[src/rtl/serial_nibble_comp.sv]
// Serial multi-nibble magnitude comparator: walks two WIDTH-bit operands MSB nibble first.
// Optional build macro SNC_EARLY_EXIT_EN: finish on the first differing nibble.
module serial_nibble_comp #(
    parameter int unsigned WIDTH = 16
) (
    input  logic             clk,
    input  logic             rst_n,
    input  logic             in_valid,
    output logic             in_ready,
    input  logic [WIDTH-1:0] a,
    input  logic [WIDTH-1:0] b,
    output logic             out_valid,
    input  logic             out_ready,
    output logic             a_eq_b,
    output logic             a_ls_b,
    output logic             a_gt_b,
    output logic             busy
);

    localparam int unsigned NIB   = WIDTH / 4;
    localparam int unsigned IDX_W = (NIB > 1) ? $clog2(NIB) : 1;
    localparam logic [IDX_W-1:0] IDX_TOP = IDX_W'(NIB - 1);

    if (((WIDTH % 4) != 0) || (WIDTH < 4)) begin : g_width_check
        $error("serial_nibble_comp: WIDTH must be a multiple of 4 and >= 4");
    end

    typedef enum logic [1:0] {
        ST_IDLE = 2'd0,
        ST_CMP  = 2'd1,
        ST_DONE = 2'd2
    } state_t;

    typedef enum logic [1:0] {
        DEC_EQ = 2'd0,
        DEC_LS = 2'd1,
        DEC_GT = 2'd2
    } dec_t;

    state_t           state_q, state_d;
    logic [IDX_W-1:0] idx_q, idx_d;
    logic [WIDTH-1:0] a_q, a_d;
    logic [WIDTH-1:0] b_q, b_d;
    dec_t             dec_q, dec_d;
    dec_t             dec_step;
    logic             valid_q, valid_d;
    logic [2:0]       flags_q, flags_d;
    logic             busy_q, busy_d;
    logic [3:0]       nib_a, nib_b;
    logic             last_step;

    // One-hot {eq, ls, gt} encoding of a decision
    function automatic logic [2:0] dec_flags(input dec_t d);
        logic [2:0] f;
        f = 3'b100;
        case (d)
            DEC_LS:  f = 3'b010;
            DEC_GT:  f = 3'b001;
            default: f = 3'b100;
        endcase
        return f;
    endfunction

    assign nib_a = 4'(a_q >> {idx_q, 2'b00});
    assign nib_b = 4'(b_q >> {idx_q, 2'b00});

    always_comb begin
        dec_step = dec_q;
        if ((dec_q == DEC_EQ) && (nib_a != nib_b)) begin
            dec_step = (nib_a < nib_b) ? DEC_LS : DEC_GT;
        end
    end

`ifdef SNC_EARLY_EXIT_EN
    assign last_step = (idx_q == '0) || (dec_step != DEC_EQ);
`else
    assign last_step = (idx_q == '0);
`endif

    always_comb begin
        state_d = state_q;
        idx_d   = idx_q;
        a_d     = a_q;
        b_d     = b_q;
        dec_d   = dec_q;
        valid_d = valid_q;
        flags_d = flags_q;
        busy_d  = busy_q;
        case (state_q)
            ST_IDLE: begin
                if (in_valid) begin
                    a_d     = a;
                    b_d     = b;
                    idx_d   = IDX_TOP;
                    dec_d   = DEC_EQ;
                    busy_d  = 1'b1;
                    state_d = ST_CMP;
                end
            end
            ST_CMP: begin
                dec_d = dec_step;
                if (last_step) begin
                    valid_d = 1'b1;
                    flags_d = dec_flags(dec_step);
                    state_d = ST_DONE;
                end else begin
                    idx_d = idx_q - IDX_W'(1);
                end
            end
            ST_DONE: begin
                if (out_ready) begin
                    valid_d = 1'b0;
                    flags_d = 3'b000;
                    busy_d  = 1'b0;
                    state_d = ST_IDLE;
                end
            end
            default: begin
                valid_d = 1'b0;
                flags_d = 3'b000;
                busy_d  = 1'b0;
                state_d = ST_IDLE;
            end
        endcase
    end

    always_ff @(posedge clk or negedge rst_n) begin
        if (!rst_n) begin
            state_q <= ST_IDLE;
            idx_q   <= IDX_TOP;
            a_q     <= '0;
            b_q     <= '0;
            dec_q   <= DEC_EQ;
            valid_q <= 1'b0;
            flags_q <= 3'b000;
            busy_q  <= 1'b0;
        end else begin
            state_q <= state_d;
            idx_q   <= idx_d;
            a_q     <= a_d;
            b_q     <= b_d;
            dec_q   <= dec_d;
            valid_q <= valid_d;
            flags_q <= flags_d;
            busy_q  <= busy_d;
        end
    end

    assign in_ready  = (state_q == ST_IDLE);
    assign out_valid = valid_q;
    assign a_eq_b    = flags_q[2];
    assign a_ls_b    = flags_q[1];
    assign a_gt_b    = flags_q[0];
    assign busy      = busy_q;

endmodule

[config.mk]
export PLATFORM = ihp-sg13g2
export DESIGN_NAME = serial_nibble_comp
export DESIGN_NICKNAME = d
export VERILOG_FILES = /design/src/rtl/serial_nibble_comp.sv
export SDC_FILE = /design/constraint.sdc
export NUM_CORES = 1
export LEC_CHECK = 0
export ABC_AREA = 0
export BUFFER_PORTS_ARGS = -buffer_cell sg13g2_buf_2
export CAP_MARGIN = 20
export CORE_ASPECT_RATIO = 0.6
export CORE_MARGIN = 22
export CORE_UTILIZATION = 45
export CTS_BUF_LIST = sg13g2_buf_4 sg13g2_buf_8 sg13g2_buf_16
export DETAILED_ROUTE_END_ITERATION = 6
export HOLD_SLACK_MARGIN = 0.12
export MAX_ROUTING_LAYER = Metal4
export PLACE_DENSITY = 0.8
export SLEW_MARGIN = 15
export SYNTH_ARGS = -nofsm -noshare
export SYNTH_HDL_FRONTEND = slang
export SYNTH_SLANG_ARGS = --single-unit
[constraint.sdc]
create_clock -name clk -period 1.5 [get_ports clk]
set_input_delay 0.225 -clock clk [delete_from_list [all_inputs] [get_ports clk]]
set_output_delay 0.225 -clock clk [all_outputs]
set_load 0.01 [all_outputs]
[ihp-sg13g2_excerpts/config.mk]
# Some lines of ihp-sg13g2/config.mk
# The design's config.mk overrides what is set with ?=.
export DONT_USE_CELLS += \
sg13g2_lgcp_1 \
sg13g2_sighold \
sg13g2_slgcp_1 \
sg13g2_dfrbp_2
export IO_PLACER_V ?= Metal2
export IO_PLACER_H ?= Metal3
export MIN_ROUTING_LAYER    ?= Metal2
export MAX_ROUTING_LAYER    ?= Metal5
[ihp-sg13g2_excerpts/tech.lef]
# Some lines of ihp-sg13g2/lef/sg13g2_tech.lef
LAYER Metal2
  TYPE ROUTING ;
  DIRECTION VERTICAL ;
  PITCH 0.48 ;
  WIDTH 0.20 ;
END Metal2
LAYER Metal3
  TYPE ROUTING ;
  DIRECTION HORIZONTAL ;
  PITCH 0.42 ;
  WIDTH 0.20 ;
END Metal3
LAYER Metal4
  TYPE ROUTING ;
  DIRECTION VERTICAL ;
  PITCH 0.48 ;
  WIDTH 0.20 ;
END Metal4
LAYER Metal5
  TYPE ROUTING ;
  DIRECTION HORIZONTAL ;
  PITCH 0.42 ;
  WIDTH 0.20 ;
END Metal5
# Some lines of ihp-sg13g2/lef/sg13g2_stdcell.lef
SITE CoreSite
  CLASS CORE ;
  SIZE 0.48 BY 3.78 ;
END CoreSite
[ihp-sg13g2_excerpts/setRC.tcl]
# Some lines of ihp-sg13g2/setRC.tcl
# Resistance in kohm and capacitance in pF, per um of wire. Final timing uses extracted values instead.
set_layer_rc -layer Metal2 -resistance 2.53519E-03 -capacitance 1.69121E-04
set_layer_rc -layer Metal3 -resistance 1.54329E-03 -capacitance 1.82832E-04
set_layer_rc -layer Metal4 -resistance 6.31424E-04 -capacitance 1.66454E-04
set_layer_rc -layer Metal5 -resistance 6.84051E-04 -capacitance 8.57431E-05
set_wire_rc -signal -resistance 2.07259E-03 -capacitance 1.73072E-04
set_wire_rc -clock -resistance 2.48603E-03 -capacitance 1.44812E-04
[ihp-sg13g2_excerpts/cells.lib]
/* Parts of the Liberty data used for synthesis and timing (excerpt, values as in the source). It
   holds, for a selection of cell families, the type with the most total area after synthesis (run
   1). Some cells of the worst setup path after synthesis (run 1) are included. Delay tables are
   given for some arcs of that path. Where several tables fit an arc's edges, the slowest sets its
   delay; tables that set no delay on this path are left out. Further tables are examples, with
   their first few index points only. Everything else is left out. */
/* ihp-sg13g2/lib/sg13g2_stdcell_typ_1p20V_25C.lib */
library (sg13g2_stdcell_typ_1p20V_25C) {
  delay_model : table_lookup;
  capacitive_load_unit (1,pf);
  leakage_power_unit : "1pW";
  time_unit : "1ns";
  voltage_unit : "1V";
  input_threshold_pct_fall : 50;
  input_threshold_pct_rise : 50;
  nom_temperature : 25;
  nom_voltage : 1.2;
  output_threshold_pct_fall : 50;
  output_threshold_pct_rise : 50;
  slew_lower_threshold_pct_fall : 20;
  slew_lower_threshold_pct_rise : 20;
  slew_upper_threshold_pct_fall : 80;
  slew_upper_threshold_pct_rise : 80;
  operating_conditions (sg13g2_stdcell_typ_1p20V_25C) {
    process : 1;
    temperature : 25;
    voltage : 1.2;
  }
  lu_table_template (TIMING_DELAY_7x7ds1) {
    variable_1 : input_net_transition;
    variable_2 : total_output_net_capacitance;
  }
  power_lut_template (passive_POWER_7x1ds1) {
    variable_1 : input_transition_time;
  }
  cell (sg13g2_a21oi_1) {
    area : 9.072;
    cell_leakage_power : 114.477;
    pin (Y) {
      direction : "output";
      function : "!((A1*A2)+B1)";
    }
    pin (A1) {
      direction : "input";
      capacitance : 0.00301392;
    }
    pin (A2) {
      direction : "input";
      capacitance : 0.00304949;
    }
    pin (B1) {
      direction : "input";
      capacitance : 0.00287829;
    }
  }
  cell (sg13g2_a221oi_1) {
    area : 14.5152;
    pin (Y) {
      direction : "output";
      function : "!((A1*A2)+(B1*B2)+C1)";
      timing () {
        related_pin : "B2";
        timing_sense : negative_unate;
        timing_type : combinational;
        when : "(A1 * !A2 * B1 * !C1)";
        cell_rise (TIMING_DELAY_7x7ds1) {
          index_1 ("0.0186, 0.0966, 0.174, 0.3294, 0.6408, 1.263, 2.5074");
          index_2 ("0.001, 0.0234, 0.039, 0.0648, 0.108, 0.18, 0.3");
          values ( \
            "0.107336, 0.3069, 0.444153, 0.670791, 1.05023, 1.68157, 2.73412", \
            "0.136267, 0.33759, 0.475176, 0.70241, 1.08132, 1.71433, 2.76564", \
            "0.157489, 0.364341, 0.502094, 0.729024, 1.10886, 1.74051, 2.79396", \
            "0.190059, 0.415989, 0.55627, 0.784059, 1.16386, 1.79589, 2.8489", \
            "0.23475, 0.5061, 0.657984, 0.894278, 1.27707, 1.90975, 2.9628", \
            "0.292029, 0.639331, 0.81966, 1.08393, 1.48967, 2.13348, 3.18669", \
            "0.375875, 0.83052, 1.06028, 1.38107, 1.84952, 2.54799, 3.6347" \
          );
        }
      }
    }
    pin (A1) {
      direction : "input";
      capacitance : 0.00296655;
    }
    pin (A2) {
      direction : "input";
      capacitance : 0.00300247;
    }
    pin (B1) {
      direction : "input";
      capacitance : 0.00292453;
    }
    pin (B2) {
      direction : "input";
      capacitance : 0.00302059;
    }
    pin (C1) {
      direction : "input";
      capacitance : 0.0028559;
    }
  }
  cell (sg13g2_buf_16) {
    area : 45.36;
    cell_leakage_power : 1385.39;
    pin (X) {
      direction : "output";
      function : "A";
    }
    pin (A) {
      direction : "input";
      capacitance : 0.0170499;
    }
  }
  cell (sg13g2_dfrbpq_1) {
    area : 48.9888;
    cell_leakage_power : 510.516;
    pin (Q) {
      direction : "output";
      function : "IQ";
    }
    pin (CLK) {
      direction : "input";
      capacitance : 0.00276968;
      internal_power () {
        rise_power (passive_POWER_7x1ds1) {
          index_1 ("0.0186, 0.0966, 0.174");
          values ( \
            "0.0110468, 0.0106605, 0.0106869" \
          );
        }
      }
    }
    pin (D) {
      direction : "input";
      capacitance : 0.00141962;
    }
    pin (RESET_B) {
      direction : "input";
      capacitance : 0.00508666;
    }
    ff (IQ,IQN) {
      clear : "RESET_B'";
      clocked_on : "CLK";
      next_state : "D";
    }
  }
  cell (sg13g2_mux2_1) {
    area : 18.144;
    cell_leakage_power : 246.339;
    pin (X) {
      direction : "output";
      function : "(!S*A0)+(S*A1)";
    }
    pin (A0) {
      direction : "input";
      capacitance : 0.00278055;
    }
    pin (A1) {
      direction : "input";
      capacitance : 0.00288461;
    }
    pin (S) {
      direction : "input";
      capacitance : 0.00505031;
    }
  }
  cell (sg13g2_mux4_1) {
    area : 38.1024;
    pin (X) {
      direction : "output";
      function : "(A0*(!S0*!S1))+(A1*(S0*!S1))+(A2*(!S0*S1))+(A3*(S0*S1))";
      timing () {
        related_pin : "S0";
        timing_sense : negative_unate;
        timing_type : combinational;
        when : "(A2 * !A3 * S1)";
        cell_fall (TIMING_DELAY_7x7ds1) {
          index_1 ("0.0186, 0.0966, 0.174, 0.3294, 0.6408, 1.263, 2.5074");
          index_2 ("0.001, 0.0234, 0.039, 0.0648, 0.108, 0.18, 0.3");
          values ( \
            "0.194835, 0.275779, 0.316005, 0.376246, 0.473544, 0.633285, 0.898353", \
            "0.234428, 0.315231, 0.355565, 0.416041, 0.513167, 0.672991, 0.938279", \
            "0.259685, 0.3404, 0.380296, 0.440952, 0.538142, 0.697789, 0.963171", \
            "0.296848, 0.377372, 0.417106, 0.477745, 0.574825, 0.734406, 0.999884", \
            "0.352369, 0.433161, 0.472763, 0.533236, 0.630368, 0.789764, 1.05485", \
            "0.432988, 0.514317, 0.554269, 0.61458, 0.711835, 0.871289, 1.13639", \
            "0.545097, 0.628162, 0.66899, 0.729649, 0.827378, 0.987331, 1.25271" \
          );
        }
      }
    }
    pin (A0) {
      direction : "input";
      capacitance : 0.0027824;
    }
    pin (A1) {
      direction : "input";
      capacitance : 0.00275974;
    }
    pin (A2) {
      direction : "input";
      capacitance : 0.00278105;
    }
    pin (A3) {
      direction : "input";
      capacitance : 0.00284281;
    }
    pin (S0) {
      direction : "input";
      capacitance : 0.00824878;
    }
    pin (S1) {
      direction : "input";
      capacitance : 0.00501805;
    }
  }
  cell (sg13g2_or3_2) {
    area : 14.5152;
    pin (X) {
      direction : "output";
      function : "(A+B+C)";
      timing () {
        related_pin : "C";
        timing_sense : positive_unate;
        timing_type : combinational;
        cell_rise (TIMING_DELAY_7x7ds1) {
          index_1 ("0.0186, 0.0966, 0.174, 0.3294, 0.6408, 1.263, 2.5074");
          index_2 ("0.001, 0.0468, 0.078, 0.1296, 0.216, 0.36, 0.6");
          values ( \
            "0.0662323, 0.138294, 0.18181, 0.253477, 0.373024, 0.572253, 0.90394", \
            "0.106952, 0.180156, 0.223776, 0.295344, 0.415142, 0.614253, 0.946029", \
            "0.134279, 0.210015, 0.253624, 0.325135, 0.444769, 0.644057, 0.975821", \
            "0.174081, 0.254544, 0.297513, 0.368916, 0.487936, 0.686651, 1.01862", \
            "0.22943, 0.320516, 0.363275, 0.434222, 0.552573, 0.750335, 1.08136", \
            "0.305351, 0.414155, 0.459668, 0.529156, 0.647144, 0.844826, 1.17511", \
            "0.397216, 0.532637, 0.583135, 0.655928, 0.775174, 0.970945, 1.3009" \
          );
        }
      }
    }
    pin (A) {
      direction : "input";
      capacitance : 0.00258569;
    }
    pin (B) {
      direction : "input";
      capacitance : 0.00252154;
    }
    pin (C) {
      direction : "input";
      capacitance : 0.00239671;
    }
  }
}
# The excerpt's cells in the synthesized netlist (run 1)
synth_cell_usage:
  columns: ["lib_cell", "n", "total_area_um2"]
  rows:
  - ["dfrbpq_1", 43, 2106.5]
  - ["mux2_1", 32, 580.6]
  - ["mux4_1", 8, 304.8]
  - ["buf_16", 2, 90.7]
  - ["a21oi_1", 7, 63.5]
  - ["a221oi_1", 1, 14.5]
  - ["or3_2", 1, 14.5]
  - ["other types (18)", 54, 508.0]
  - ["all cells", 148, 3683.2]

# Slew, load and delay along the worst setup path after synthesis (run 1)
# Ideal clock, no wire load.
synth_path_start:
  path_kind: "register to register"
  launch_clk_at_ns: 0.0000
synth_path_arcs:
  columns: ["lib_cell", "pins", "edges", "input_transition_ns", "fanout", "load_cap_pF", "cell_delay_ns"]
  rows:
  - ["dfrbpq_1", "CLK to Q", "rise to rise", 0.0000, 1, 0.0173, 0.1948]
  - ["buf_16", "A to X", "rise to rise", 0.0798, 4, 0.0468, 0.0947]
  - ["buf_16", "A to X", "rise to rise", 0.0283, 10, 0.0644, 0.0732]
  - ["mux4_1", "S0 to X", "rise to fall", 0.0302, 2, 0.0111, 0.2372]
  - ["nor2b_2", "A to Y", "fall to rise", 0.0633, 1, 0.0035, 0.0503]
  - ["o21ai_1", "A1 to Y", "rise to fall", 0.0411, 1, 0.0030, 0.0626]
  - ["a221oi_1", "B2 to Y", "fall to rise", 0.0400, 2, 0.0060, 0.1602]
  - ["or3_2", "C to X", "rise to rise", 0.1448, 3, 0.0096, 0.1381]
  - ["a21o_1", "A1 to X", "rise to rise", 0.0386, 1, 0.0014, 0.0912]
synth_capture:
  arrival_time_ns: 1.1024
  required_ns: 1.3835
  setup_slack_ns: 0.2811

==> results.yml, run 1 <==
status:
  status: "finished, final reports clean"
synth:
  syn_avg_cell_area_sq_um: 24.89
  synth_top_area_share_pct: 57.19
  synth.cell_area_sq_um: 3683
  synth-warning-count: 1
  synthTopCellsByArea: "dfrbpq_1 (57%), mux2_1 (16%), mux4_1 (8.3%)"
  netlist_instances: 148
  synth_top_area_cell: "dfrbpq_1"
  ys_ff_latch: 43
  synth_seq_area_share_pct: 57.19
  synth_nets: 184
  ys_types: 25
floorplanning:
  tap_cells: 0
  ioPinCount: 42
  initial_core_util_pct: 46.41
  fp.dieW_microns: 160.8
  placementRows: 18
  core_area_sq_um: 7936
  die-area_sq_um: 18340
  chipHeight_microns: 114.1
worst_setup_path:
  r2r-end: "flags_q[2]"
  reg2reg_slack_ns: 0.14
  worstPathArrival_ns: 1.46
  end_kind: "register"
  crit_path_start: "idx_q[1]"
  path_class: "reg -> reg"
  r2r-start: "idx_q[1]"
  crit_required_ns: 1.60
  worstSetupEndpoint: "flags_q[2]"
  start_kind: "register"
  crit_fanout: 8
  rr_worst_depth: 7
global_routing:
  grt_pass1_vias: 1558
  track_usage_pct: 6.942
  antenna_found_initial: 0
  grt_first_pass_wirelength_microns: 9828
  grt_max_degree: 9
  grt_overflow: 0
timing:
  tightestPinTransition_ns: 0.2220
  hold_violations: 0
  layout_min_cycle_time_ns: 1.363
  post-route-period-util_pct: 90.86
  fmax_ghz: 0.7337
  relSlewSlack_pct: 91.15
  rsz0062_at_grt: "no"
  drv_fanout: 0
  setup_viol_count_final: 0
  fin_setup_tns_ns: 0
  report.final.slew_viol_count: 0
  clock-skew-final_ns: 0.003069
power_and_ir_drop:
  p_total_mw: 4.656
  p_clk_share_pct: 10.4
  p_sw_mw: 1.132
  swShare_pct: 24.31
  p_leak_nw: 261.8
  seq_power_share_pct: 55.0
  power.internal_mw: 3.524
  peakVddDrop_v: 0.008377
  pwr-share-comb_pct: 34.7
  powerDensity_nw_per_um2: 1105
final_layout:
  fill_cells: 417
  utilization_pct: 53.09
  antenna_cells: 0
  fin_cells: 211
  drive_gt1_share_pct: 27.49
  nNetsFinal: 244
  area_delta_synth_final_pct: 14.38
clocking:
  cts_hold_buffers: 0
  cts_tree: "done"
  cts_setup_buffers: 0
  clockBufferDepth: 2
  cts_root_buffer: "buf_4"
  clock_latency_ns: 0.22
  cts_buffers: 9
  clkTransAtPathRegs_ns: 0.04
  cts_max_level: 3
  cts.repair.resized: 0
  clock_sinks: 43
detailed_routing:
  wl_metal4_microns: 47
  highest_layer: "Metal4"
  vias: 1281
  wl_metal3_microns: 3203
  drc: 0
  antenna_left: 0
  wl_metal2_microns: 2821
  wl_microns: 6073
  drt_pass1_iterations: 3
  via_per_inst: 6.071
  drt_iter0_drc: 34
  routedWlPerCell_microns: 28.78
placement:
  gp_congestion: 0.6805
  place_inst: 197
  port_buffers: 41
  dp_hpwl_microns: 4861
flow_run:
  maxCapViolations: 0
hold_path:
  hp-class: "in -> async"
[cell usage after synthesis (all sizes together)]
cell type and n:
a22oi 2, nand3 1, nor2b 6, nand2 6
and2 1, dfrbpq 43, inv 3, nor3 2
buf 7, mux4 8, or3 1, o21ai 7
nand4 1, or2 1, a221oi 1, nand2b 4
xnor2 4, mux2 32, a21oi 7, nor2 8
a21o 3
[worst max-delay path, stage by stage (launching register included)]
cell	delay [ns]
dfrbpq_1	0.31
buf_1	0.18
mux4_1	0.19
xnor2_1	0.10
nand4_1	0.20
nor3_1	0.12
a21oi_1	0.06
o21ai_1	0.08
[per-layer routing]
layer / global-route usage (%) / vias to the layer above
Metal1: - / 696
Metal3: 9.266 / 6
Metal4: 0 / 0
Metal5: - / -
Metal2: 10.67 / 579
[cell type report]
type	count	area (sq um)	area share, %
Clock inverter	5	27.22	0.6460
Sequential cell	43	2107	50.00
Clock buffer	9	130.6	3.101
Inverter	3	16.33	0.3876
Multi-Input combinational cell	95	1412	33.51
Timing Repair Buffer	56	520.7	12.36
[power groups by stage]
stage	Combinational (mW)	Sequential [mW]	Clock (mW)
final	1.61	2.56	0.482
after global routing	1.77	2.62	0.533
after CTS	1.63	2.57	0.494
after detailed placement	1.62	2.59	0
after global placement	1.58	2.59	0
after floorplan	1.41	2.50	0
[registers in the layout (all words and copies together) (netlist names)]
| signal | cells |
|---|---|
| out_valid | 1 |
| b_q | 16 |
| dec_q | 2 |
| flags_q | 3 |
| idx_q | 2 |
| state_q | 2 |
| busy | 1 |
| a_q | 16 |
[placed cells by master, fill, tap and decap left out, types with 7 or more instances in the layout]
cell,synthesis,routed
a21oi_1,7,7
buf_1,1,9
buf_2,3,45
buf_4,0,9
dfrbpq_1,43,43
inv_1,3,8
mux2_1,32,32
mux4_1,8,8
nor2_1,8,8
o21ai_1,7,7
[kinds of logic (layout without fill, tap and decap cells)]
logic type | count (synthesis) | after routing | share of synthesized area, %
flops | 43 | 43 | 57.19
mux | 40 | 40 | 24.04
simple gates | 31 | 31 | 7.242
compound gates | 20 | 20 | 5.466
buf+inv | 10 | 73 | 4.483
xor+xnor | 4 | 4 | 1.576
[per-stage QoR]
| step | hold WS, ns | cell area (sq um) | setup WS, ns |
|---|---|---|---|
| 6_report | 0.1867 | 4213 | 0.1371 |
| 5_1_grt | 0.1613 | 4213 | 0.02343 |
| 4_1_cts | 0.1778 | 4213 | 0.1417 |
| 3_5_place_dp | 0.2838 | 4055 | 0.1563 |
| 3_3_place_gp | 0.2830 | 4055 | 0.2216 |
| 2_1_floorplan | 0.2875 | 3683 | 0.2811 |
[worst min path at each step]
stage,end,from
6_report,a_q[15],rst_n
5_1_grt,b_q[6],b[6]
4_1_cts,a_q[15],rst_n
3_5_place_dp,flags_q[2],flags_q[2]
3_3_place_gp,flags_q[2],flags_q[2]
2_1_floorplan,flags_q[2],flags_q[2]
Power figures use the tool's default switching activity.
==> inputs of run 2 (changes only) <==
--- a/config.mk
+++ b/config.mk
@@ -11,11 +11,12 @@
 export CORE_ASPECT_RATIO = 0.6
 export CORE_MARGIN = 22
 export CORE_UTILIZATION = 45
-export CTS_BUF_LIST = sg13g2_buf_4 sg13g2_buf_8 sg13g2_buf_16
+export CTS_BUF_LIST = sg13g2_buf_16
 export DETAILED_ROUTE_END_ITERATION = 6
 export HOLD_SLACK_MARGIN = 0.12
 export MAX_ROUTING_LAYER = Metal4
 export PLACE_DENSITY = 0.8
+export REMOVE_ABC_BUFFERS = 1
 export SLEW_MARGIN = 15
 export SYNTH_ARGS = -nofsm -noshare
 export SYNTH_HDL_FRONTEND = slang
==> results.yml, run 2 (synthesis results as in run 1) <==
status:
  status: "finished, final reports clean"
hold_path:
  min-delay-start: "a[15]"
  hp-class: "in -> reg"
power_and_ir_drop:
  p_total_mw: 5.485
  pwr-share-comb_pct: 30.3
  seq_power_share_pct: 47.1
  p_clk_share_pct: 22.6
  power.internal_mw: 4.210
  powerDensity_nw_per_um2: 1210
  p_sw_mw: 1.275
  swShare_pct: 23.24
  peakVddDrop_v: 0.01907
  p_leak_nw: 249.8
final_layout:
  fin_cells: 218
  drive_gt1_share_pct: 26.61
  finalInstanceArea_sq_um: 4532
  final_cell_mix: "buf_2 (45), dfrbpq_1 (43), mux2_1 (32), buf_1 (16), buf_16 (9)"
  utilization_pct: 57.11
  fill_cells: 403
  largestRegisters: "a_q: 16 flops, b_q: 16 flops, flags_q: 3 flops"
  area_delta_synth_final_pct: 23.05
  register_area_sq_um: 2107
  antenna_cells: 0
  final_common_cell: "buf_2"
  multi_input_area_sq_um: 1412
  nNetsFinal: 251
clocking:
  clock_sinks: 43
  clock_latency_ns: 0.16
  cts_root_buffer: "buf_16"
  cts_tree: "done"
  clkTransAtPathRegs_ns: 0.02
  cts_buffers: 9
  clockBufferDepth: 2
  cts_max_level: 3
floorplanning:
  initial_core_util_pct: 46.41
  ioPinCount: 42
  tap_cells: 0
  fp.dieW_microns: 160.8
  die-area_sq_um: 18340
  core_area_sq_um: 7936
  chipHeight_microns: 114.1
  placementRows: 18
detailed_routing:
  drc: 0
  wl_microns: 6240
  antenna_left: 0
  routedWlPerCell_microns: 28.62
  drt_pass1_iterations: 4
  via_per_inst: 6.073
  drt_iter0_drc: 40
  vias: 1324
placement:
  place_area_sq_um: 4068
  place_inst: 201
  port_buffers: 41
  dp_hpwl_microns: 4854
  dp_slack_ns: 0.1011
  gp_congestion: 0.6682
timing:
  holdWs_ns: 0.2524
  rsz0062_at_grt: "no"
  relSlewSlack_pct: 90.96
  fin_setup_tns_ns: 0
  clock-skew-final_ns: 0.001094
  tightestPinTransition_ns: 0.2268
  post-route-period-util_pct: 92.71
  drv_fanout: 0
  worst_slack_ns: 0.1093
  setup_viol_count_final: 0
  fmax_ghz: 0.7191
  layout_min_cycle_time_ns: 1.391
  hold_violations: 0
  report.final.slew_viol_count: 0
worst_setup_path:
  crit_path_start: "idx_q[0]"
  crit_required_ns: 1.53
  start_kind: "register"
  path_class: "reg -> reg"
  crit_fanout: 7
  critPathMaxStageDelay_ns: 0.27
  path_cells: "buf_8 > buf_4 > mux4_1 > xnor2_1 > nand4_1 > nor3_1 > a21oi_1 > o21ai_1"
  cp_top_family: "simple AND/OR/NAND/NOR gates"
  cp_slowest_cell: "mux4_1"
  worstPathArrival_ns: 1.43
  r2r-start: "idx_q[0]"
  crit_buf_inv: 2
  end_kind: "register"
global_routing:
  track_usage_pct: 7.058
  grt_max_degree: 9
  grt_first_pass_wirelength_microns: 9900
  grt_overflow: 0
  grt_pass1_vias: 1563
  antenna_found_initial: 0
flow_run:
  maxCapViolations: 0
-- run 2: worst paths after layout --
kind                            cells after the start  slack [ns]         end
worst max-delay path                                8        0.11  flags_q[2]
worst min-delay path                                2        0.25     a_q[15]
worst max register to register                      8        0.11  flags_q[2]
worst min register to register                      2        0.30  flags_q[2]
max in group asynchronous                           3        0.76      a_q[8]
min in group asynchronous                           1        0.29      a_q[9]
-- run 2: power by group through the flow --
stage | Combinational [mW] | Clock [mW] | Sequential [mW]
after global routing | 1.81 | 1.30 | 2.64
final | 1.66 | 1.24 | 2.58
after floorplan | 1.23 | 0 | 2.57
after detailed placement | 1.60 | 0 | 2.59
after CTS | 1.61 | 1.25 | 2.59
after global placement | 1.58 | 0 | 2.60
-- run 2: routing by layer --
| layer | GRT usage [%] | wire length (microns) | vias to the layer above |
|---|---|---|---|
| Metal1 | - | - | 710 |
| Metal2 | 10.88 | 2877 | 614 |
| Metal3 | 9.399 | 3362 | 0 |
| Metal4 | 0 | 0 | 0 |
| Metal5 | - | 0 | - |
-- run 2: final cells by class --
class / instances / area share [%]
Multi-Input combinational cell: 95 / 31.14
Clock inverter: 5 / 0.6005
Sequential cell: 43 / 46.48
Clock buffer: 9 / 9.007
Inverter: 3 / 0.3603
Timing Repair Buffer: 63 / 12.41
-- run 2: timing repair --
item | CTS | global route
hold buffers | 0 | 0
endpoints found under the hold margin | 0 | 0
gates resized for setup | 0 | 2
setup buffers | 0 | 3
endpoints found under the setup margin | 0 | 1
==> inputs of run 3 (changes only) <==
--- a/config.mk
+++ b/config.mk
@@ -7,7 +7,6 @@
 export LEC_CHECK = 0
 export ABC_AREA = 0
 export BUFFER_PORTS_ARGS = -buffer_cell sg13g2_buf_2
-export CAP_MARGIN = 20
 export CORE_ASPECT_RATIO = 0.6
 export CORE_MARGIN = 22
 export CORE_UTILIZATION = 45
==> constraint.sdc (replaced) <==
create_clock -name clk -period 1.5 [get_ports clk]
set_input_delay 0.15 -clock clk [delete_from_list [all_inputs] [get_ports clk]]
set_output_delay 0.15 -clock clk [all_outputs]
set_load 0.01 [all_outputs]
==> results.yml, run 3 (synthesis results as in run 1) <==
final_layout:
  final_cell_mix: "buf_2 (48), dfrbpq_1 (43), mux2_1 (32), buf_1 (10), buf_16 (9)"
  fin_cells: 215
  largestRegisters: "a_q: 16 flops, b_q: 16 flops, flags_q: 3 flops"
  nNetsFinal: 248
  final_common_cell: "buf_2"
  drive_gt1_share_pct: 28.37
  utilization_pct: 56.90
  antenna_cells: 0
  area_delta_synth_final_pct: 22.61
placement:
  port_buffers: 41
  dp_hpwl_microns: 4945
  place_inst: 199
  dp_slack_ns: 0.1259
  gp_congestion: 0.6632
timing:
  fin_setup_tns_ns: 0
  report.final.slew_viol_count: 0
  worst_slack_ns: 0.1390
  tightestPinTransition_ns: 0.1954
  setup_viol_count_final: 0
  fmax_ghz: 0.7347
  drv_fanout: 0
  layout_min_cycle_time_ns: 1.361
  post-route-period-util_pct: 90.74
  holdWs_ns: 0.1776
  clock-skew-final_ns: 0.002714
  hold_violations: 0
  relSlewSlack_pct: 92.21
  rsz0062_at_grt: "no"
global_routing:
  grt_first_pass_wirelength_microns: 10280
  antenna_found_initial: 0
  grt_overflow: 0
  grt_max_degree: 9
  track_usage_pct: 7.398
  grt_pass1_vias: 1514
worst_setup_path:
  path_class: "reg -> reg"
  start_kind: "register"
  crit_fanout: 7
  crit_required_ns: 1.54
  worstPathArrival_ns: 1.40
  end_kind: "register"
floorplanning:
  core_area_sq_um: 7936
  die-area_sq_um: 18340
  ioPinCount: 42
  placementRows: 18
  tap_cells: 0
  chipHeight_microns: 114.1
  fp.dieW_microns: 160.8
  initial_core_util_pct: 46.41
clocking:
  clock_latency_ns: 0.16
  clkTransAtPathRegs_ns: 0.02
  cts_hold_buffers: 0
  cts_buffers: 9
  clockBufferDepth: 2
  cts_root_buffer: "buf_16"
  cts_tree: "done"
  cts_max_level: 3
  clock_sinks: 43
hold_path:
  hp-class: "in -> reg"
power_and_ir_drop:
  powerDensity_nw_per_um2: 1213
  peakVddDrop_v: 0.01488
  p_leak_nw: 248.9
detailed_routing:
  drt_pass1_iterations: 4
  via_per_inst: 6.144
  drc: 0
  routedWlPerCell_microns: 30.08
  antenna_left: 0
  vias: 1321
  wl_microns: 6468
  drt_iter0_drc: 26
flow_run:
  maxCapViolations: 0
status:
  status: "finished, final reports clean"
-- run 3: area by class of cell --
class / instances / area [sq um]
clock inverters: 5 / 27.22
inverters: 3 / 16.33
repair buffers: 60 / 546.1
clock buffers: 9 / 408.2
fillers: 412 / 3420
multi-input cells: 95 / 1412
flip-flops and latches: 43 / 2107
-- run 3: stage by stage --
| step | area [sq um] | power (mW) |
|---|---|---|
| floorplan | 3534 | 3.797 |
| global placement | 4064 | 4.172 |
| detailed placement | 4064 | 4.194 |
| CTS | 4500 | 5.483 |
| global route | 4516 | 5.756 |
| finish | 4516 | 5.480 |
-- run 3: repair_timing --
item / in CTS / in global routing
setup buffers: 0 / 2
endpoints found under the hold margin: 0 / 0
endpoints found under the setup margin: 0 / 1
gates resized for setup: 0 / 1
-- run 3: critical path, stage by stage, from the launching register on --
cell and delay (ns):
dfrbpq_1 0.29, buf_1 0.20, mux4_1 0.20, xnor2_1 0.11, nand4_1 0.18, nor3_1 0.13, a21oi_1 0.06, o21ai_1 0.08
-- run 3: worst paths after layout --
kind                             from          to  slack (ns)  cells past startpoint
min                             a[13]     a_q[13]        0.18                      2
min reg2reg                flags_q[2]  flags_q[2]        0.29                      2
max reg2reg                  idx_q[1]  flags_q[2]        0.14                      7
min in group asynchronous       rst_n     a_q[13]        0.23                      1
max                          idx_q[1]  flags_q[2]        0.14                      7
max in group asynchronous       rst_n      a_q[8]        0.89                      3
-- run 3: report_power, final --
part	internal (mW)	switching (mW)
sequential	2.34	0.247
combinational	0.981	0.673
clock	0.880	0.361
-- run 3: metal layers --
metal / global-route usage [%] / share of wire [%] / vias up / routed length [microns]
Metal5: - / 0 / - / 0
Metal4: 0 / 0.80 / 0 / 52
Metal3: 9.852 / 53 / 17 / 3451
Metal2: 11.40 / 46 / 597 / 2965
Metal1: - / - / 707 / -
